`src/rtl/wb_queue.sv`:
```
// wb_queue: write-back queue that merges load-unit and ALU results into a
// single register-file write port, using a circular FIFO of {rd, data} entries.
// Loads have fixed priority over the ALU; one enqueue per cycle; the head
// retires on every edge where the queue is non-empty.
// Optional build macro WB_QUEUE_FWD_EN: when defined, adds combinational
// forwarding of the youngest pending write for two decode source indices;
// when undefined, the forwarding outputs are tied to zero.
module wb_queue #(
  parameter int DEPTH = 4,
  parameter int XLEN  = 32
) (
  input  logic                       clk,
  input  logic                       rst,
  input  logic                       ld_valid,
  output logic                       ld_ready,
  input  logic [4:0]                 ld_rd,
  input  logic [XLEN-1:0]            ld_data,
  input  logic                       alu_valid,
  output logic                       alu_ready,
  input  logic [4:0]                 alu_rd,
  input  logic [XLEN-1:0]            alu_data,
  output logic                       RegWrite,
  output logic [4:0]                 WriteRegister,
  output logic [XLEN-1:0]            WriteData,
  input  logic [4:0]                 rs1_idx,
  input  logic [4:0]                 rs2_idx,
  output logic                       fwd1_hit,
  output logic                       fwd2_hit,
  output logic [XLEN-1:0]            fwd1_data,
  output logic [XLEN-1:0]            fwd2_data,
  output logic [$clog2(DEPTH):0]     count
);

  localparam int AW = $clog2(DEPTH);
  localparam int CW = AW + 1;

  logic [4:0]      r_rd   [DEPTH];
  logic [XLEN-1:0] r_data [DEPTH];
  logic [AW-1:0]   r_head;
  logic [AW-1:0]   r_tail;
  logic [CW-1:0]   r_count;

  logic            w_full;
  logic            w_ld_fire;
  logic            w_alu_fire;
  logic            w_enq;
  logic            w_deq;
  logic [4:0]      w_enq_rd;
  logic [XLEN-1:0] w_enq_data;

  assign w_full     = (r_count == CW'(DEPTH));
  assign ld_ready   = !w_full;
  assign alu_ready  = !w_full && !ld_valid;
  assign w_ld_fire  = ld_valid && ld_ready;
  assign w_alu_fire = alu_valid && alu_ready;
  assign w_deq      = (r_count != '0);
  assign count      = r_count;

  // Select the source being enqueued; x0 destinations complete the handshake but are dropped.
  always_comb begin
    w_enq      = 1'b0;
    w_enq_rd   = '0;
    w_enq_data = '0;
    if (w_ld_fire) begin
      w_enq      = (ld_rd != 5'd0);
      w_enq_rd   = ld_rd;
      w_enq_data = ld_data;
    end else if (w_alu_fire) begin
      w_enq      = (alu_rd != 5'd0);
      w_enq_rd   = alu_rd;
      w_enq_data = alu_data;
    end
  end

  // Pointer and occupancy update; reset overrides any handshake or retirement.
  always_ff @(posedge clk) begin
    if (rst) begin
      r_head  <= '0;
      r_tail  <= '0;
      r_count <= '0;
    end else begin
      if (w_enq) r_tail <= r_tail + 1'b1;
      if (w_deq) r_head <= r_head + 1'b1;
      case ({w_enq, w_deq})
        2'b10:   r_count <= r_count + 1'b1;
        2'b01:   r_count <= r_count - 1'b1;
        default: r_count <= r_count;
      endcase
    end
  end

  // Entry storage; contents are don't-care while unoccupied so no reset is needed.
  always_ff @(posedge clk) begin
    if (!rst && w_enq) begin
      r_rd[r_tail]   <= w_enq_rd;
      r_data[r_tail] <= w_enq_data;
    end
  end

  // Register-file write port driven from the head entry, zeroed when empty.
  always_comb begin
    RegWrite      = w_deq;
    WriteRegister = '0;
    WriteData     = '0;
    if (w_deq) begin
      WriteRegister = r_rd[r_head];
      WriteData     = r_data[r_head];
    end
  end

`ifdef WB_QUEUE_FWD_EN
  // Scan occupied entries oldest to youngest so the last match (youngest) wins.
  always_comb begin
    logic [AW-1:0] v_idx;
    fwd1_hit  = 1'b0;
    fwd2_hit  = 1'b0;
    fwd1_data = '0;
    fwd2_data = '0;
    v_idx     = '0;
    for (int unsigned i = 0; i < DEPTH; i++) begin
      v_idx = r_head + AW'(i);
      if (CW'(i) < r_count) begin
        if (rs1_idx != 5'd0 && r_rd[v_idx] == rs1_idx) begin
          fwd1_hit  = 1'b1;
          fwd1_data = r_data[v_idx];
        end
        if (rs2_idx != 5'd0 && r_rd[v_idx] == rs2_idx) begin
          fwd2_hit  = 1'b1;
          fwd2_data = r_data[v_idx];
        end
      end
    end
  end
`else
  logic w_unused_idx;
  assign w_unused_idx = ^{rs1_idx, rs2_idx};
  assign fwd1_hit  = 1'b0;
  assign fwd2_hit  = 1'b0;
  assign fwd1_data = '0;
  assign fwd2_data = '0;
`endif

endmodule
```
`config.mk`:
```
export PLATFORM = asap7
export DESIGN_NAME = wb_queue
export DESIGN_NICKNAME = d
export VERILOG_FILES = /design/src/rtl/wb_queue.sv
export SDC_FILE = /design/constraint.sdc
export NUM_CORES = 1
export LEC_CHECK = 0
export BUFFER_PORTS_ARGS = -buffer_cell BUFx2_ASAP7_75t_R
export CAP_MARGIN = 25
export CORE_UTILIZATION = 50
export CORNER = WC
export CTS_BUF_LIST = BUFx8_ASAP7_75t_R
export DETAILED_ROUTE_END_ITERATION = 10
export PLACE_DENSITY = 0.77
export SLEW_MARGIN = 20
export SYNTH_ARGS = -nofsm -noshare
export SYNTH_HDL_FRONTEND = slang
export SYNTH_SLANG_ARGS = --single-unit
```
`constraint.sdc`:
```
# times in ps, capacitances in fF
create_clock -name clk -period 919 [get_ports clk]
set_input_delay 183.8 -clock clk [delete_from_list [all_inputs] [get_ports clk]]
set_output_delay 183.8 -clock clk [all_outputs]
set_load 1 [all_outputs]
```
`asap7_excerpts/config.mk`:
```
# Excerpt of asap7/config.mk
# The design's config.mk overrides what is set with ?=.
export DONT_USE_CELLS          = *x1p*_ASAP7* *xp*_ASAP7*
export DONT_USE_CELLS          += SDF* ICG*
export MIN_ROUTING_LAYER       ?= M2
export MIN_CLK_ROUTING_LAYER   ?= M4
export MAX_ROUTING_LAYER       ?= M7
```
`asap7_excerpts/tech.lef`:
```
# Excerpt of asap7/lef/asap7_tech_1x_201209.lef
LAYER M2
  TYPE ROUTING ;
  DIRECTION HORIZONTAL ;
  WIDTH 0.018 ;
  PITCH 0.045 0.036 ;
END M2
LAYER M3
  TYPE ROUTING ;
  DIRECTION VERTICAL ;
  PITCH 0.036 ;
  WIDTH 0.018 ;
END M3
LAYER M4
  TYPE ROUTING ;
  DIRECTION HORIZONTAL ;
  PITCH 0.048 ;
  WIDTH 0.024 ;
END M4
LAYER M5
  TYPE ROUTING ;
  DIRECTION VERTICAL ;
  PITCH 0.048 ;
  WIDTH 0.024 ;
END M5
LAYER M6
  TYPE ROUTING ;
  DIRECTION HORIZONTAL ;
  PITCH 0.064 ;
  WIDTH 0.032 ;
END M6
LAYER M7
  TYPE ROUTING ;
  DIRECTION VERTICAL ;
  PITCH 0.064 ;
  WIDTH 0.032 ;
  TYPE ROUTING ;
  DIRECTION VERTICAL ;
END M7
# Excerpt of asap7/lef/asap7sc7p5t_28_R_1x_220121a.lef
SITE asap7sc7p5t
  CLASS CORE ;
  SIZE 0.054 BY 0.270 ;
END asap7sc7p5t
```
`asap7_excerpts/setRC.tcl`:
```
# Excerpt of asap7/setRC.tcl
# Resistance in kohm and capacitance in fF, per um of wire. Final timing uses extracted values instead.
set_layer_rc -layer M2 -resistance 4.62311E-02 -capacitance 1.84542E-01
set_layer_rc -layer M3 -resistance 3.63251E-02 -capacitance 1.53955E-01
set_layer_rc -layer M4 -resistance 2.03083E-02 -capacitance 1.89434E-01
set_layer_rc -layer M5 -resistance 1.93005E-02 -capacitance 1.71593E-01
set_layer_rc -layer M6 -resistance 1.18619E-02 -capacitance 1.76146E-01
set_layer_rc -layer M7 -resistance 1.25311E-02 -capacitance 1.47030E-01
set_wire_rc -signal -resistance 3.23151E-02 -capacitance 1.73323E-01
set_wire_rc -clock -resistance 5.13971E-02 -capacitance 1.44549E-01
```
`asap7_excerpts/cells.lib`:
```
/* Parts of the Liberty data used for synthesis and timing (excerpt, values as in the source). It
   holds, for a selection of cell families, the type with the most total area after synthesis of run
   1. It also covers part of the worst setup path after synthesis of run 1. Some of that path's arcs
   have their delay table, with only the index points near the path's slews and loads. Where several
   tables fit an arc's edges, the slowest sets its delay; tables that set no delay on this path are
   left out. The other tables are samples, cut to their first index points. Units and nominal
   conditions, the same in each file, are given once. Other cells, attributes and tables are
   omitted. */
/* asap7/lib/NLDM/asap7sc7p5t_AO_RVT_SS_nldm_211120.lib.gz */
library (asap7sc7p5t_AO_RVT_SS_nldm_211120) {
  delay_model : table_lookup;
  capacitive_load_unit (1,ff);
  leakage_power_unit : "1pW";
  time_unit : "1ps";
  voltage_unit : "1V";
  nom_temperature : 100;
  nom_voltage : 0.63;
  operating_conditions (PVT_0P63V_100C) {
    process : 1;
    temperature : 100;
    voltage : 0.63;
  }
  lu_table_template (delay_template_7x7_x1) {
    variable_1 : input_net_transition;
    variable_2 : total_output_net_capacitance;
  }
  cell (AO21x1_ASAP7_75t_R) {
    area : 0.08748;
    leakage_power () {
      value : 1595.57;
    }
    pin (Y) {
      direction : output;
      function : "(A1 * A2) + (B)";
      max_capacitance : 46.08;
    }
    pin (A1) {
      direction : input;
      capacitance : 0.514506;
    }
    pin (A2) {
      direction : input;
      capacitance : 0.528252;
    }
    pin (B) {
      direction : input;
      capacitance : 0.529141;
    }
  }
  cell (AO32x1_ASAP7_75t_R) {
    area : 0.11664;
    pin (Y) {
      direction : output;
      function : "(A1 * A2 * A3) + (B1 * B2)";
      max_capacitance : 46.08;
      timing () {
        related_pin : "A3";
        timing_sense : positive_unate;
        timing_type : combinational;
        when : "(A1 * A2 * B1 * !B2)";
        cell_fall (delay_template_7x7_x1) {
          index_1 ("20, 40");
          index_2 ("0.72, 1.44");
          values ( \
            "48.4796, 53.771", \
            "53.504, 58.8017" \
          );
        }
      }
    }
    pin (A1) {
      direction : input;
      capacitance : 0.466978;
    }
    pin (A2) {
      direction : input;
      capacitance : 0.382854;
    }
    pin (A3) {
      direction : input;
      capacitance : 0.431154;
    }
    pin (B1) {
      direction : input;
      capacitance : 0.415392;
    }
    pin (B2) {
      direction : input;
      capacitance : 0.373094;
    }
  }
}
/* asap7/lib/NLDM/asap7sc7p5t_INVBUF_RVT_SS_nldm_220122.lib.gz */
library (asap7sc7p5t_INVBUF_RVT_SS_nldm_211120) {
  lu_table_template (delay_template_7x7_x1) {
    variable_1 : input_net_transition;
    variable_2 : total_output_net_capacitance;
  }
  cell (BUFx2_ASAP7_75t_R) {
    area : 0.0729;
    leakage_power () {
      value : 1885.9;
    }
    pin (Y) {
      direction : output;
      function : "A";
      max_capacitance : 92.16;
    }
    pin (A) {
      direction : input;
      capacitance : 0.5065;
    }
  }
  cell (BUFx3_ASAP7_75t_R) {
    area : 0.08748;
    pin (Y) {
      direction : output;
      function : "A";
      max_capacitance : 92.16;
      timing () {
        related_pin : "A";
        timing_sense : positive_unate;
        timing_type : combinational;
        cell_rise (delay_template_7x7_x1) {
          index_1 ("40, 80");
          index_2 ("1.44, 2.88, 5.76, 11.52");
          values ( \
            "33.8486, 37.6256, 44.2903, 56.9299", \
            "43.5504, 47.4832, 54.324, 67.0602" \
          );
        }
      }
    }
    pin (A) {
      direction : input;
      capacitance : 0.587707;
    }
  }
}
/* asap7/lib/NLDM/asap7sc7p5t_OA_RVT_SS_nldm_211120.lib.gz */
library (asap7sc7p5t_OA_RVT_SS_nldm_211120) {
  lu_table_template (delay_template_7x7_x1) {
    variable_1 : input_net_transition;
    variable_2 : total_output_net_capacitance;
  }
  cell (OA21x2_ASAP7_75t_R) {
    area : 0.10206;
    leakage_power () {
      value : 2495.68;
    }
    pin (Y) {
      direction : output;
      function : "(A1 * B) + (A2 * B)";
      max_capacitance : 92.16;
      timing () {
        related_pin : "A2";
        timing_sense : positive_unate;
        timing_type : combinational;
        cell_rise (delay_template_7x7_x1) {
          index_1 ("10, 20, 40");
          index_2 ("1.44, 2.88, 5.76");
          values ( \
            "31.1378, 36.9426, 47.0642", \
            "34.4244, 40.1702, 50.2731", \
            "40.7443, 46.4653, 56.5357" \
          );
        }
      }
    }
    pin (A1) {
      direction : input;
      capacitance : 0.513005;
    }
    pin (A2) {
      direction : input;
      capacitance : 0.542924;
    }
    pin (B) {
      direction : input;
      capacitance : 0.531608;
    }
  }
}
/* asap7/lib/NLDM/asap7sc7p5t_SEQ_RVT_SS_nldm_220123.lib */
library (asap7sc7p5t_SEQ_RVT_SS_nldm_220123) {
  power_lut_template (passive_power_template_7x1) {
    variable_1 : input_transition_time;
  }
  cell (DFFHQNx1_ASAP7_75t_R) {
    area : 0.2916;
    leakage_power () {
      value : 3148.24;
    }
    pin (QN) {
      direction : output;
      function : "IQN";
      max_capacitance : 46.08;
    }
    pin (CLK) {
      direction : input;
      capacitance : 0.446638;
      internal_power () {
        when : "(!D * !QN)";
        fall_power (passive_power_template_7x1) {
          index_1 ("5, 10, 20");
          values ( \
            "0.451302, 0.449199, 0.445102" \
          );
        }
      }
    }
    pin (D) {
      direction : input;
      capacitance : 0.524726;
    }
    ff (IQN,IQNN) {
      clocked_on : "CLK";
      next_state : "!D";
    }
  }
}
/* asap7/lib/NLDM/asap7sc7p5t_SIMPLE_RVT_SS_nldm_211120.lib.gz */
library (asap7sc7p5t_SIMPLE_RVT_SS_nldm_211120) {
  lu_table_template (delay_template_7x7_x1) {
    variable_1 : input_net_transition;
    variable_2 : total_output_net_capacitance;
  }
  cell (NAND2x2_ASAP7_75t_R) {
    area : 0.1458;
    pin (Y) {
      direction : output;
      function : "(!A) + (!B)";
      max_capacitance : 92.16;
      timing () {
        related_pin : "A";
        timing_sense : negative_unate;
        timing_type : combinational;
        cell_rise (delay_template_7x7_x1) {
          index_1 ("20, 40");
          index_2 ("1.44, 2.88, 5.76");
          values ( \
            "20.1572, 24.9434, 34.3372", \
            "26.9107, 32.4294, 42.0363" \
          );
        }
      }
    }
    pin (A) {
      direction : input;
      capacitance : 1.79122;
    }
    pin (B) {
      direction : input;
      capacitance : 1.91095;
    }
  }
  cell (OR5x1_ASAP7_75t_R) {
    area : 0.11664;
    pin (Y) {
      direction : output;
      function : "(A) + (B) + (C) + (D) + (E)";
      max_capacitance : 46.08;
      timing () {
        related_pin : "E";
        timing_sense : positive_unate;
        timing_type : combinational;
        cell_fall (delay_template_7x7_x1) {
          index_1 ("5, 10");
          index_2 ("1.44, 2.88, 5.76");
          values ( \
            "77.7301, 88.9244, 106.953", \
            "78.8959, 90.0949, 108.141" \
          );
        }
      }
    }
    pin (A) {
      direction : input;
      capacitance : 0.483058;
    }
    pin (B) {
      direction : input;
      capacitance : 0.434739;
    }
    pin (C) {
      direction : input;
      capacitance : 0.433194;
    }
    pin (D) {
      direction : input;
      capacitance : 0.434474;
    }
    pin (E) {
      direction : input;
      capacitance : 0.47167;
    }
  }
}
```
======== Use of the excerpt's cells after synthesis of run 1 ========
cells by type
  cell type         number  area (µm²)
  DFFHQNx1          157     45.781
  OA21x2            189     19.289
  AO21x1            113     9.885
  BUFx2             133     9.696
  AO32x1            38      4.432
  BUFx3             10      0.875
  NAND2x2           4       0.583
  OR5x1             2       0.233
  other types (15)  373     29.787
  total             1019    120.562

======== Slew, load and delay along the worst setup path after synthesis of run 1 ========
OpenSTA, ideal clock, no wires.
start of the path
  kind .................................... input -> register
  arrival at the input port ............... 183.8 ps
arcs
  cell type  timing arc  edge in and out  input slew (ps)  output load (fF)  cell delay (ps)
  OR5x1      E->Y        fall->fall       0.0              1.55              77.4
  AO32x1     A3->Y       fall->fall       35.4             1.12              55.3
  BUFx6f     A->Y        fall->fall       22.5             9.39              36.6
  NAND2x2    A->Y        fall->rise       23.0             5.39              34.3
  BUFx3      A->Y        rise->rise       49.6             5.43              45.9
  OA21x2     A2->Y       rise->rise       32.6             0.52              34.8
at the end point
  arrival time ............................ 468.1 ps
  required time ........................... 890.7 ps
  path slack .............................. 422.6 ps

==> impl_summary.txt, run 1 <==
----------------------------------------------------
[Setup path]
  Crit path arrival time ... 544 ps
  Crit path largest cell delay ... 118 ps
  Critical Path, Cell by Cell ... NAND2x2, OR2x2, BUFx2, OA21x2, BUFx2
  Nature of the critical path endpoint ... output port
  CP Buf/Inv Count ... 2
  Library cell contributing the largest single delay on the critical path ... OR2x2
  Most used cell along the critical path ... BUFx2
  Critical-path maximum fanout ... 33
  Path type of the worst setup path ... flop to output port
  Required time of the critical path ... 735 ps
  Kind of cell with the highest combined delay on the critical path ... simple AND/OR/NAND/NOR gates
  Kind of start point of the critical path ... flop

[Placement]
  Final Wtd Congestion ... 0.545
  I/O Buffers ... 120
  Placed wire-length estimate after detailed placement ... between 1500 and 2000 µm
  Total cell area at the placement stage ... approximately 120 µm²
  Number of instances in the placed design ... 1183
  Pre-CTS setup slack ... 152 ps

[Clock tree]
  Clock transition at the registers of the reported paths ... 24 ps
  Num CTS Buffers ... 17
  CTS tree ... done
  Clock Path Buffers ... 2
  Clk sinks ... 157
  Number of instances resized during post-cts repair ... 0
  Maximum level of the CTS H-tree ... 4
  Post-CTS Setup Repair Bufs ... 0
  Worst-skew pair later-pin latency ... 93 ps
  Clock root buffer master ... BUFx8
  Hold-fix buffers, CTS ... 0

[Floorplan]
  Core region area ... 239 µm²
  Height of the die ... 17.5 µm
  Starting density of the core ... 50.5%
  Die Span X ... about 18 µm
  Full die area ... ~300 µm²
  Boundary Pins ... 197
  Cell row count ... 57

[STA]
  Final setup skew ... roughly 7.5 ps
  Unrepaired setup endpoints after global routing ... no
  Slew Viols, Final ... 0
  Fin Hold WS ... 101 ps
  Worst slew margin relative to its limit ... 21.7%
  Setup slack after layout ... between 150 and 200 ps
  Worst-margin pin slew ... 251 ps
  Final setup viols ... 0
  Peak Freq ... about 1400 MHz
  Final sum of negative setup slack ... 0 ps
  Final-report hold violation count ... 0
  Fin crit share ... 79.2%
  Final period demand of the worst path ... around 730 ps

[Min path]
  Class of the tightest hold or removal check ... flop to flop

[Cells and area]
  Post-layout util ... between 50% and 60%
  Number of nets in the layout ... 1182
  Final cell count without fillers ... 1220
  Layout area overhead ... 7.61%
  Most common library cell in the layout ignoring fill and taps ... OA21x2
  Post-route standard cell area excluding fillers ... between 100 and 150 µm²
  Antenna diode count ... 0
  Filler cells ... ~1300
  Top library cells by usage in the layout, fill and taps aside ... 189 x OA21x2, 156 x INVx1, 155 x DFFHQNx1, 128 x BUFx2, 113 x AO21x1
  Share of post-route cells with drive strength above 1 ... between 40 and 50%

[Global route]
  Global routing usage summed across all routing layers ... 10.2%
  Most used routing layer ... M2
  Congestion Overflow GR ... 0
  First-pass GRT wire length ... 3980 µm
  Grt M2 use ... 23.0%
  Fraction of M3 tracks used by global routing ... approximately a fifth
  M4 track utilization from global routing ... 3.62%
  Largest net degree at the start of global routing ... between 80 and 90
  Vias in the first global route ... 8128

[Pwr]
  Total power after layout ... 0.671 mW
  VDD IR-drop max ... between 1.5 and 2 mV
  PD cells ... 5170 mW/mm²
  Reported leakage power ... roughly 1500 nW

[Logic synthesis]
  Portion of the post-synthesis area used by sequential elements ... 38.0%
  Biggest area contributors in the synthesized netlist ... DFFHQNx1 38%, OA21x2 16%, AO21x1 8.2%, BUFx2 8.0%, OA211x2 7.4%
  Post-synthesis area per instance ... 0.118 µm²
  Gate count of the mapped netlist ... 1019
  Synthesis Warnings ... 1
  Post-synth top area share ... between 30% and 40%
  Synthesized area ... 121 µm²
  Number of register bits inferred by synthesis ... 157
  Synth unique cells ... 23
  Largest area contributor in the synthesized netlist ... DFFHQNx1

[Detailed routing]
  Routed Antenna Nets ... 0
  Via Count ... 8980
  Average wire per standard cell ... 2.15 µm
  Average via count per standard cell ... 7.36
  Number of violations reported at the end of detailed-routing iteration 0 ... between 200 and 250
  Post-Route WL ... 2630 µm
  Length of the first detailed-routing pass in iterations ... 4
  DRC errors left ... 0

[Flow run]
  Max Cap Violations ... 0

[Run status]
  Result of the run ... finished, final reports clean

----------------------------------------------------
[synthesized netlist by cell type, drive strengths merged]
cell type    n
OA21       189
DFFHQN     157
INV        156
BUF        152
AO21       113
NAND2       78
OA211       76
AO32        38
OR3         38
AND2         5
AND3         4
AOI21        3
NOR2         2
OR2          2
OR5          2
XNOR2        2
AOI22        1
TIELO        1
[registers in the layout (all words and copies together), names as in the netlist, named ones only]
name	count
r_head	2
count	3
r_data	128
r_rd	20
r_tail	2
[per-layer routing]
metal / part of all wire, % / wire length (µm) / vias up
M4: 12 / 309 / 119
M7: 0 / 0 / -
M3: 48 / 1260 / 632
M1: - / - / 3463
M2: 37 / 966 / 4766
M5: 3.5 / 91 / 0
M6: 0 / 0 / 0
[worst reg2reg max path: stages, from the launching register on]
cell	delay [ps]
DFFHQNx1	113
NAND2x2	42
OA211x2	48
BUFx2	105
AOI22x1	52
BUFx2	92
NOR2x2	146
OA21x2	80
[cells by family (layout without fill, tap and decap cells)]
kind of cell / count (synthesis) / in the layout / share of synthesized area (%)
AND/OR/NAND/NOR: 131 / 131 / 9.80
AO/OA/AOI/OAI: 420 / 420 / 35.6
flip-flops: 157 / 157 / 38.0
other: 1 / 66 / 0.0363
buffers and inverters: 308 / 330 / 16.3
XOR/XNOR: 2 / 2 / 0.266
[final timing paths]
path,start,end,slack (ps),cells past startpoint
worst max-delay path,count[0],WriteData[5],191,5
worst min-delay path,r_data[3][3],r_data[3][3],101,2
worst max register to register,count[0],r_data[3][28],216,7
worst min register to register,r_data[3][3],r_data[3][3],101,2
[power breakdown]
group,switching [mW],internal (mW)
Clock,0.0581,0.0584
Sequential,0.0289,0.281
Combinational,0.0942,0.149
[cell type report]
| class | instances | area (µm²) | share of cell area, % |
|---|---|---|---|
| Inverter | 156 | 6.84 | 5.27 |
| Sequential cell | 157 | 45.8 | 35.3 |
| Clock buffer | 19 | 3.32 | 2.56 |
| Timing Repair Buffer | 143 | 11.5 | 8.90 |
| Tap cell | 114 | 3.32 | 2.56 |
| Clock inverter | 12 | 0.875 | 0.674 |
| Tie cell | 66 | 2.89 | 2.23 |
| Multi-Input combinational cell | 553 | 55.1 | 42.5 |
(Power assumes the default switching activity.)
==> run 2, diff against run 1 <==
--- a/config.mk
+++ b/config.mk
@@ -5,13 +5,14 @@
 export SDC_FILE = /design/constraint.sdc
 export NUM_CORES = 1
 export LEC_CHECK = 0
+export ABC_AREA = 1
 export BUFFER_PORTS_ARGS = -buffer_cell BUFx2_ASAP7_75t_R
 export CAP_MARGIN = 25
 export CORE_UTILIZATION = 50
 export CORNER = WC
 export CTS_BUF_LIST = BUFx8_ASAP7_75t_R
 export DETAILED_ROUTE_END_ITERATION = 10
-export PLACE_DENSITY = 0.77
+export PLACE_DENSITY = 0.79
 export SLEW_MARGIN = 20
 export SYNTH_ARGS = -nofsm -noshare
 export SYNTH_HDL_FRONTEND = slang
==> constraint.sdc (replaced) <==
# times in ps, capacitances in fF
create_clock -name clk -period 600 [get_ports clk]
set_input_delay 120 -clock clk [delete_from_list [all_inputs] [get_ports clk]]
set_output_delay 120 -clock clk [all_outputs]
set_load 1 [all_outputs]
==> impl_summary.txt, run 2 <==
----------------------------------------------------
[Run status]
  Result of the run ... finished, final reports clean (unchanged)

[Cells and area]
  Register with the most flip-flops ... r_data (unchanged)
  Area occupied by multi-input gates ... 74.6 µm² (was 55.1 µm²)
  Max reg flops ... 128 (unchanged)
  Sequential Area ... 45.8 µm² (unchanged)
  Layout area overhead ... 7.97% (was 7.61%)
  Top library cells by usage in the layout, fill and taps aside ... 187 x OAI21x1, 155 x DFFHQNx1, 153 x AO21x1, 141 x NAND2x1, 128 x BUFx2 (was 189 x OA21x2, 156 x INVx1, 155 x DFFHQNx1, 128 x BUFx2, 113 x AO21x1)
  Filler cells ... 1391 (was 1335)
  Number of nets in the layout ... 1289 (was 1182)
  Share of post-route cells with drive strength above 1 ... 20.2% (was 41.2%)
  Most common library cell in the layout ignoring fill and taps ... OAI21x1 (was OA21x2)
  Antenna diode count ... 0 (unchanged)

[Detailed routing]
  Number of violations reported at the end of detailed-routing iteration 0 ... 154 (was 214)
  Average via count per standard cell ... 6.90 (was 7.36)
  M3 Routed Length ... 1290 µm (was 1260 µm)
  DRC errors left ... 0 (unchanged)
  Via Count ... 9214 (was 8980)
  Routed Antenna Nets ... 0 (unchanged)
  Average wire per standard cell ... 1.97 µm (was 2.15 µm)
  Post-Route WL ... 2620 µm (was 2630 µm)
  Total M4 wirelength after detailed routing ... 261 µm (was 309 µm)
  Length of the first detailed-routing pass in iterations ... 4 (unchanged)
  Post-route M2 wirelength ... 954 µm (was 966 µm)

[Placement]
  I/O Buffers ... 120 (unchanged)
  Pre-CTS setup slack ... 67.3 ps (was 152 ps)
  Placed wire-length estimate after detailed placement ... 1810 µm (was 1590 µm)
  Final Wtd Congestion ... 0.545 (about the same)

[Logic synthesis]
  Post-synthesis area per instance ... 0.125 µm² (was 0.118 µm²)
  Largest area contributor in the synthesized netlist ... DFFHQNx1 (unchanged)
  Cell with the most instances after synthesis ... OAI21x1 (was OA21x2)
  Number of register bits inferred by synthesis ... 157 (unchanged)
  Commonest cells in the netlist ... 187 x OAI21x1, 157 x DFFHQNx1, 153 x AO21x1, 141 x NAND2x1, 127 x INVx1 (was 189 x OA21x2, 157 x DFFHQNx1, 156 x INVx1, 133 x BUFx2, 113 x AO21x1)
  Portion of the post-synthesis area used by sequential elements ... 32.9% (was 38.0%)
  Primary FF master, synth ... DFFHQNx1 (unchanged)
  Post-synth top area share ... 32.9% (was 38.0%)
  Synthesized area ... 139 µm² (was 121 µm²)
  Biggest area contributors in the synthesized netlist ... DFFHQNx1 33%, OAI21x1 16%, AO21x1 9.6%, NAND2x1 8.9%, NAND3x1 8.7% (was DFFHQNx1 38%, OA21x2 16%, AO21x1 8.2%, BUFx2 8.0%, OA211x2 7.4%)
  Synth unique cells ... 23 (unchanged)
  Synthesis Warnings ... 1 (unchanged)
  Ys async rst share ... 0% (unchanged)
  Gate count of the mapped netlist ... 1109 (was 1019)

[Floorplan]
  Full die area ... 349 µm² (was 307 µm²)
  Boundary Pins ... 197 (unchanged)
  Cell row count ... 61 (was 57)
  Die Span X ... 18.7 µm (was 17.5 µm)
  Height of the die ... 18.7 µm (was 17.5 µm)
  Core region area ... 274 µm² (was 239 µm²)
  Starting density of the core ... 50.7% (was 50.5%)

[Setup path]
  R2R Path Start ... count[1] (was count[0])
  Nature of the critical path endpoint ... output port (unchanged)
  Path type of the worst setup path ... flop to output port (unchanged)
  Critical Path, Cell by Cell ... INVx3, BUFx5, AO21x1, AO21x1, AOI21x1, BUFx2 (was NAND2x2, OR2x2, BUFx2, OA21x2, BUFx2)
  Kind of start point of the critical path ... flop (unchanged)
  Crit path largest cell delay ... 116 ps (was 118 ps)
  Library cell contributing the largest single delay on the critical path ... DFFHQNx3 (was OR2x2)
  Kind of cell with the highest combined delay on the critical path ... buffers and inverters (was simple AND/OR/NAND/NOR gates)
  Critical-path maximum fanout ... 19 (was 33)
  Crit path arrival time ... 455 ps (was 544 ps)
  CP Buf/Inv Count ... 3 (was 2)
  Required time of the critical path ... 480 ps (was 735 ps)
  Most used cell along the critical path ... AO21x1 (was BUFx2)

[STA]
  Fin crit share ... 95.8%
  Unrepaired setup endpoints after global routing ... no (unchanged)
  Slew Viols, Final ... 0 (unchanged)
  Final setup skew ... 7.29 ps (was 7.47 ps)
  Final setup viols ... 0 (unchanged)
  Final sum of negative setup slack ... 0 ps (unchanged)
  Peak Freq ... 1740 MHz
  Worst-margin pin slew ... 215 ps (was 251 ps)
  Setup slack after layout ... 24.9 ps (was 191 ps)
  Worst slew margin relative to its limit ... 32.9% (was 21.7%)
  Final period demand of the worst path ... between 500 and 600 ps
  Final-report hold violation count ... 0 (unchanged)

[Min path]
  Hold Path Origin ... rst (was r_data[3][3])
  Class of the tightest hold or removal check ... input pin to flop (was flop to flop)

[Clock tree]
  Clock transition at the registers of the reported paths ... 25 ps (was 24 ps)
  CTS tree ... done (unchanged)
  Num CTS Buffers ... 17 (unchanged)
  Maximum level of the CTS H-tree ... 4 (unchanged)
  Clk sinks ... 157 (unchanged)
  Clock Path Buffers ... 2 (unchanged)
  Worst-skew pair later-pin latency ... 92 ps (was 93 ps)
  Clock root buffer master ... BUFx8 (unchanged)
  Hold-fix buffers, CTS ... 0 (unchanged)

[Global route]
  First-pass GRT wire length ... 4190 µm (was 3980 µm)
  Vias in the first global route ... 8927 (was 8128)
  Congestion Overflow GR ... 0 (unchanged)
  Largest net degree at the start of global routing ... 75 (was 86)
  Global routing usage summed across all routing layers ... 9.32% (was 10.2%)

[Pwr]
  Fraction of power spent switching nets ... 31.5% (was 27.0%)
  Total net switching power ... 0.266 mW (was 0.181 mW)
  Combinational power share ... 28.7% (was 36.3%)
  Reported leakage power ... 1640 nW (was 1480 nW)
  VDD IR-drop max ... 2.39 mV (was 1.60 mV)
  Internal power ... 0.576 mW (was 0.488 mW)
  Share of total power in the clock network ... 20.4% (was 17.4%)
  Seq pwr share ... 50.8% (was 46.3%)
  PD cells ... 5630 mW/mm² (was 5170 mW/mm²)

[Flow run]
  Max Cap Violations ... 0 (unchanged)

----------------------------------------------------
## run 2: cell types whose count changed in the layout (fill, tap and decap cells not counted), sizes merged, moves of 36 or more
| cell | delta |
|---|---|
| AO21 | +40 |
| AO32 | -38 |
| AOI21 | +40 |
| NAND2 | +115 |
| NAND3 | +75 |
| OA21 | -189 |
| OA211 | -76 |
| OAI21 | +187 |
| OR3 | -36 |
## run 2: path summary, 6_finish.rpt
check | slack [ps] | cells after the start | to
worst min register to register | 76 | 1 | r_data[2][11]
worst max-delay path | 25 | 6 | WriteData[22]
worst max register to register | 101 | 8 | r_data[3][22]
worst min-delay path | 71 | 2 | count[1]
## run 2: routing by layer
layer  track usage (%)  vias to the layer above  share of wire, %
M6                   0                        0                 0
M4                2.75                      131               9.9
M7                   0                        -                 0
M3                19.2                      521                49
M2                20.7                     4916                36
M5                2.79                        0               4.5
M1                   -                     3646                 -
## run 2: cell families (layout without fill, tap and decap cells)
family / Yosys count / count (layout) / share of synthesized area [%]
AOI/OAI and AO/OA: 385 / 385 / 29.2
xor gates and xnor gates: 2 / 2 / 0.231
buffers and inverters: 277 / 316 / 13.3
DFF: 157 / 157 / 32.9
other: 1 / 66 / 0.0315
and+or+nand+nor: 287 / 287 / 24.3
## run 2: timing repair
item	CTS	global route
endpoints found under the hold margin	0	0
endpoints found under the setup margin	0	2
resized for setup	0	1
setup buffers	0	0
## run 2: per-stage QoR
| stage | instances | area [µm²] | util (%) | total power, mW | hold WS [ps] |
|---|---|---|---|---|---|
| 2_1_floorplan | 1174 | 142 | - | 0.651 | 74.0 |
| 3_3_place_gp | 1300 | 145 | 52.9 | 0.674 | 75.7 |
| 3_5_place_dp | 1300 | 145 | 52.9 | 0.680 | 76.4 |
| 4_1_cts | 1331 | 149 | 54.4 | 0.844 | 71.1 |
| 5_1_grt | 1335 | 150 | 54.8 | 0.871 | 70.1 |
| 6_report | 1335 | 150 | 54.8 | 0.844 | 71.3 |
## run 2: layout make-up
type / instances / share of cell area (%)
multi-input cells: 674 / 49.7
repair buffers: 155 / 8.84
tie cells: 66 / 1.92
clock buffers: 19 / 2.22
well taps: 122 / 2.37
inverters: 130 / 3.90
clock inverters: 12 / 0.457
flip-flops and latches: 157 / 30.5
## run 2: power by group through the flow
stage / Clock [mW] / Sequential (mW) / Combinational [mW]
5_1_grt: 0.180 / 0.434 / 0.256
2_1_floorplan: 0 / 0.432 / 0.219
3_5_place_dp: 0 / 0.438 / 0.241
3_3_place_gp: 0 / 0.436 / 0.237
6_report: 0.173 / 0.429 / 0.242
4_1_cts: 0.173 / 0.429 / 0.242
==> run 3, diff against run 2 <==
--- a/config.mk
+++ b/config.mk
@@ -12,7 +12,7 @@
 export CORNER = WC
 export CTS_BUF_LIST = BUFx8_ASAP7_75t_R
 export DETAILED_ROUTE_END_ITERATION = 10
-export PLACE_DENSITY = 0.79
+export PLACE_DENSITY = 0.76
 export SLEW_MARGIN = 20
 export SYNTH_ARGS = -nofsm -noshare
 export SYNTH_HDL_FRONTEND = slang
==> constraint.sdc (replaced) <==
# times in ps, capacitances in fF
create_clock -name clk -period 710 [get_ports clk]
set_input_delay 142 -clock clk [delete_from_list [all_inputs] [get_ports clk]]
set_output_delay 142 -clock clk [all_outputs]
set_load 1 [all_outputs]
==> impl_summary.txt, run 3 (synthesis results as in run 2) <==
----------------------------------------------------
[Run status]
  Result of the run ... finished, final reports clean (unchanged)

[Clock tree]
  Clock Path Buffers ... 2 (unchanged)
  Number of instances resized during post-cts repair ... 0 (unchanged)
  Clock transition at the registers of the reported paths ... 26 ps (was 25 ps)
  Maximum level of the CTS H-tree ... 4 (unchanged)
  Clock root buffer master ... BUFx8 (unchanged)
  Post-CTS Setup Repair Bufs ... 0 (unchanged)
  Worst-skew pair later-pin latency ... 91 ps (was 92 ps)
  Clk sinks ... 157 (unchanged)
  CTS tree ... done (unchanged)
  Num CTS Buffers ... 17 (unchanged)
  Hold-fix buffers, CTS ... 0 (unchanged)

[STA]
  Worst slew margin relative to its limit ... 27.9% (was 32.9%)
  Final period demand of the worst path ... around 620 ps
  Final setup viols ... 0 (unchanged)
  Final sum of negative setup slack ... 0 ps (unchanged)
  Fin Hold WS ... 76.0 ps (was 71.3 ps)
  Peak Freq ... 1610 MHz
  Slew Viols, Final ... 0 (unchanged)
  Final setup skew ... 6.88 ps (was 7.29 ps)
  Final-report hold violation count ... 0 (unchanged)
  Worst-margin pin slew ... 231 ps (was 215 ps)
  Fin crit share ... between 80% and 90%
  Unrepaired setup endpoints after global routing ... no (unchanged)

[Floorplan]
  Die Span X ... 18.7 µm (unchanged)
  Height of the die ... 18.7 µm (unchanged)
  Boundary Pins ... 197 (unchanged)
  Full die area ... 349 µm² (unchanged)
  Starting density of the core ... 50.7% (unchanged)
  Cell row count ... 61 (unchanged)
  Core region area ... 274 µm² (unchanged)

[Setup path]
  Path type of the worst setup path ... flop to output port (unchanged)
  Required time of the critical path ... 568 ps (was 480 ps)
  Kind of start point of the critical path ... flop (unchanged)
  Crit path largest cell delay ... 113 ps (was 116 ps)
  Crit path arrival time ... 478 ps (was 455 ps)
  Library cell contributing the largest single delay on the critical path ... DFFHQNx1 (was DFFHQNx3)
  Nature of the critical path endpoint ... output port (unchanged)
  Critical-path maximum fanout ... 40 (was 19)
  Critical Path, Cell by Cell ... INVx1, NOR2x1, BUFx5, AOI21x1, BUFx2 (was INVx3, BUFx5, AO21x1, AO21x1, AOI21x1, BUFx2)

[Global route]
  Largest net degree at the start of global routing ... 75 (unchanged)
  First-pass GRT wire length ... 4240 µm (was 4190 µm)
  Vias in the first global route ... 8929 (was 8927)
  Global routing usage summed across all routing layers ... 9.44% (was 9.32%)
  Congestion Overflow GR ... 0 (unchanged)

[Pwr]
  VDD IR-drop max ... 1.83 mV (was 2.39 mV)
  Reported leakage power ... 1620 nW (was 1640 nW)
  PD cells ... 4790 mW/mm² (was 5630 mW/mm²)
  Total power after layout ... 0.716 mW (was 0.844 mW)

[Cells and area]
  Top library cells by usage in the layout, fill and taps aside ... 187 x OAI21x1, 155 x DFFHQNx1, 153 x AO21x1, 141 x NAND2x1, 127 x INVx1 (was 187 x OAI21x1, 155 x DFFHQNx1, 153 x AO21x1, 141 x NAND2x1, 128 x BUFx2)
  Most common library cell in the layout ignoring fill and taps ... OAI21x1 (unchanged)
  Post-route standard cell area excluding fillers ... 149 µm² (was 150 µm²)
  Antenna diode count ... 0 (unchanged)
  Share of post-route cells with drive strength above 1 ... 19.9% (was 20.2%)
  Number of nets in the layout ... 1283 (was 1289)
  Register with the most flip-flops ... r_data (unchanged)
  Layout area overhead ... 7.52% (was 7.97%)
  Max reg flops ... 128 (unchanged)

[Detailed routing]
  Length of the first detailed-routing pass in iterations ... 3 (was 4)
  Via Count ... 9289 (was 9214)
  Average via count per standard cell ... 6.98 (was 6.90)
  Post-Route WL ... 2690 µm (was 2620 µm)
  Routed Antenna Nets ... 0 (unchanged)
  DRC errors left ... 0 (unchanged)
  Average wire per standard cell ... 2.02 µm (was 1.97 µm)
  Number of violations reported at the end of detailed-routing iteration 0 ... 140 (was 154)

[Placement]
  Final Wtd Congestion ... 0.536 (was 0.545)
  Total cell area at the placement stage ... 144 µm² (was 145 µm²)
  I/O Buffers ... 120 (unchanged)
  Placed wire-length estimate after detailed placement ... 1760 µm (was 1810 µm)

[Min path]
  Class of the tightest hold or removal check ... flop to flop (was input pin to flop)

[Flow run]
  Max Cap Violations ... 0 (unchanged)

----------------------------------------------------
[run 3: cell count changes in the layout (fill, tap and decap cells not counted), sizes merged]
cell and delta:
INV +2, BUF -7
[run 3: final cells by class]
class	count	area [µm²]
timing repair buffer	149	12.5
tap	122	3.56
clock buffer	18	3.15
sequential	157	45.8
multi-input combinational	674	74.6
clock inverter	14	0.977
tie	66	2.89
fill	1444	125
inverter	130	5.85
[run 3: through the flow]
step           util [%]  setup slack (ps)  std cells
2_1_floorplan         -               236       1174
4_1_cts            54.0              90.0       1324
6_report           54.5              90.0       1330
3_5_place_dp       52.5               131       1292
3_3_place_gp       52.5               138       1292
5_1_grt            54.5              68.8       1330
[run 3: where the power goes]
part	internal (mW)	switching (mW)	leakage [nW]	total, mW
clock network	0.0726	0.0764	73.2	0.149
registers	0.322	0.0398	454	0.362
logic	0.0907	0.113	1100	0.205
[run 3: layer usage]
| metal | track usage [%] | vias up | routed length, µm |
|---|---|---|---|
| M4 | 2.71 | 129 | 272 |
| M7 | 0 | - | 0 |
| M6 | 0 | 0 | 0 |
| M3 | 19.2 | 564 | 1300 |
| M1 | - | 3635 | - |
| M5 | 2.76 | 0 | 123 |
| M2 | 21.5 | 4961 | 990 |
[run 3: final timing paths]
| kind | slack (ps) | end | depth (start not counted) | startpoint |
|---|---|---|---|---|
| setup / recovery | 90 | WriteRegister[4] | 5 | count[2] |
| setup reg to reg | 171 | r_data[0][24] | 8 | count[1] |
| hold / removal | 76 | r_data[2][24] | 1 | r_data[2][24] |
| hold reg to reg | 76 | r_data[2][24] | 1 | r_data[2][24] |
[run 3: worst max-delay path, delay by kind of cell (launching register included)]
kind	cells	cell delay, ps
AO/OA/AOI/OAI	1	53
buffers and inverters	3	178
flip-flops	1	113
AND/OR/NAND/NOR	1	22
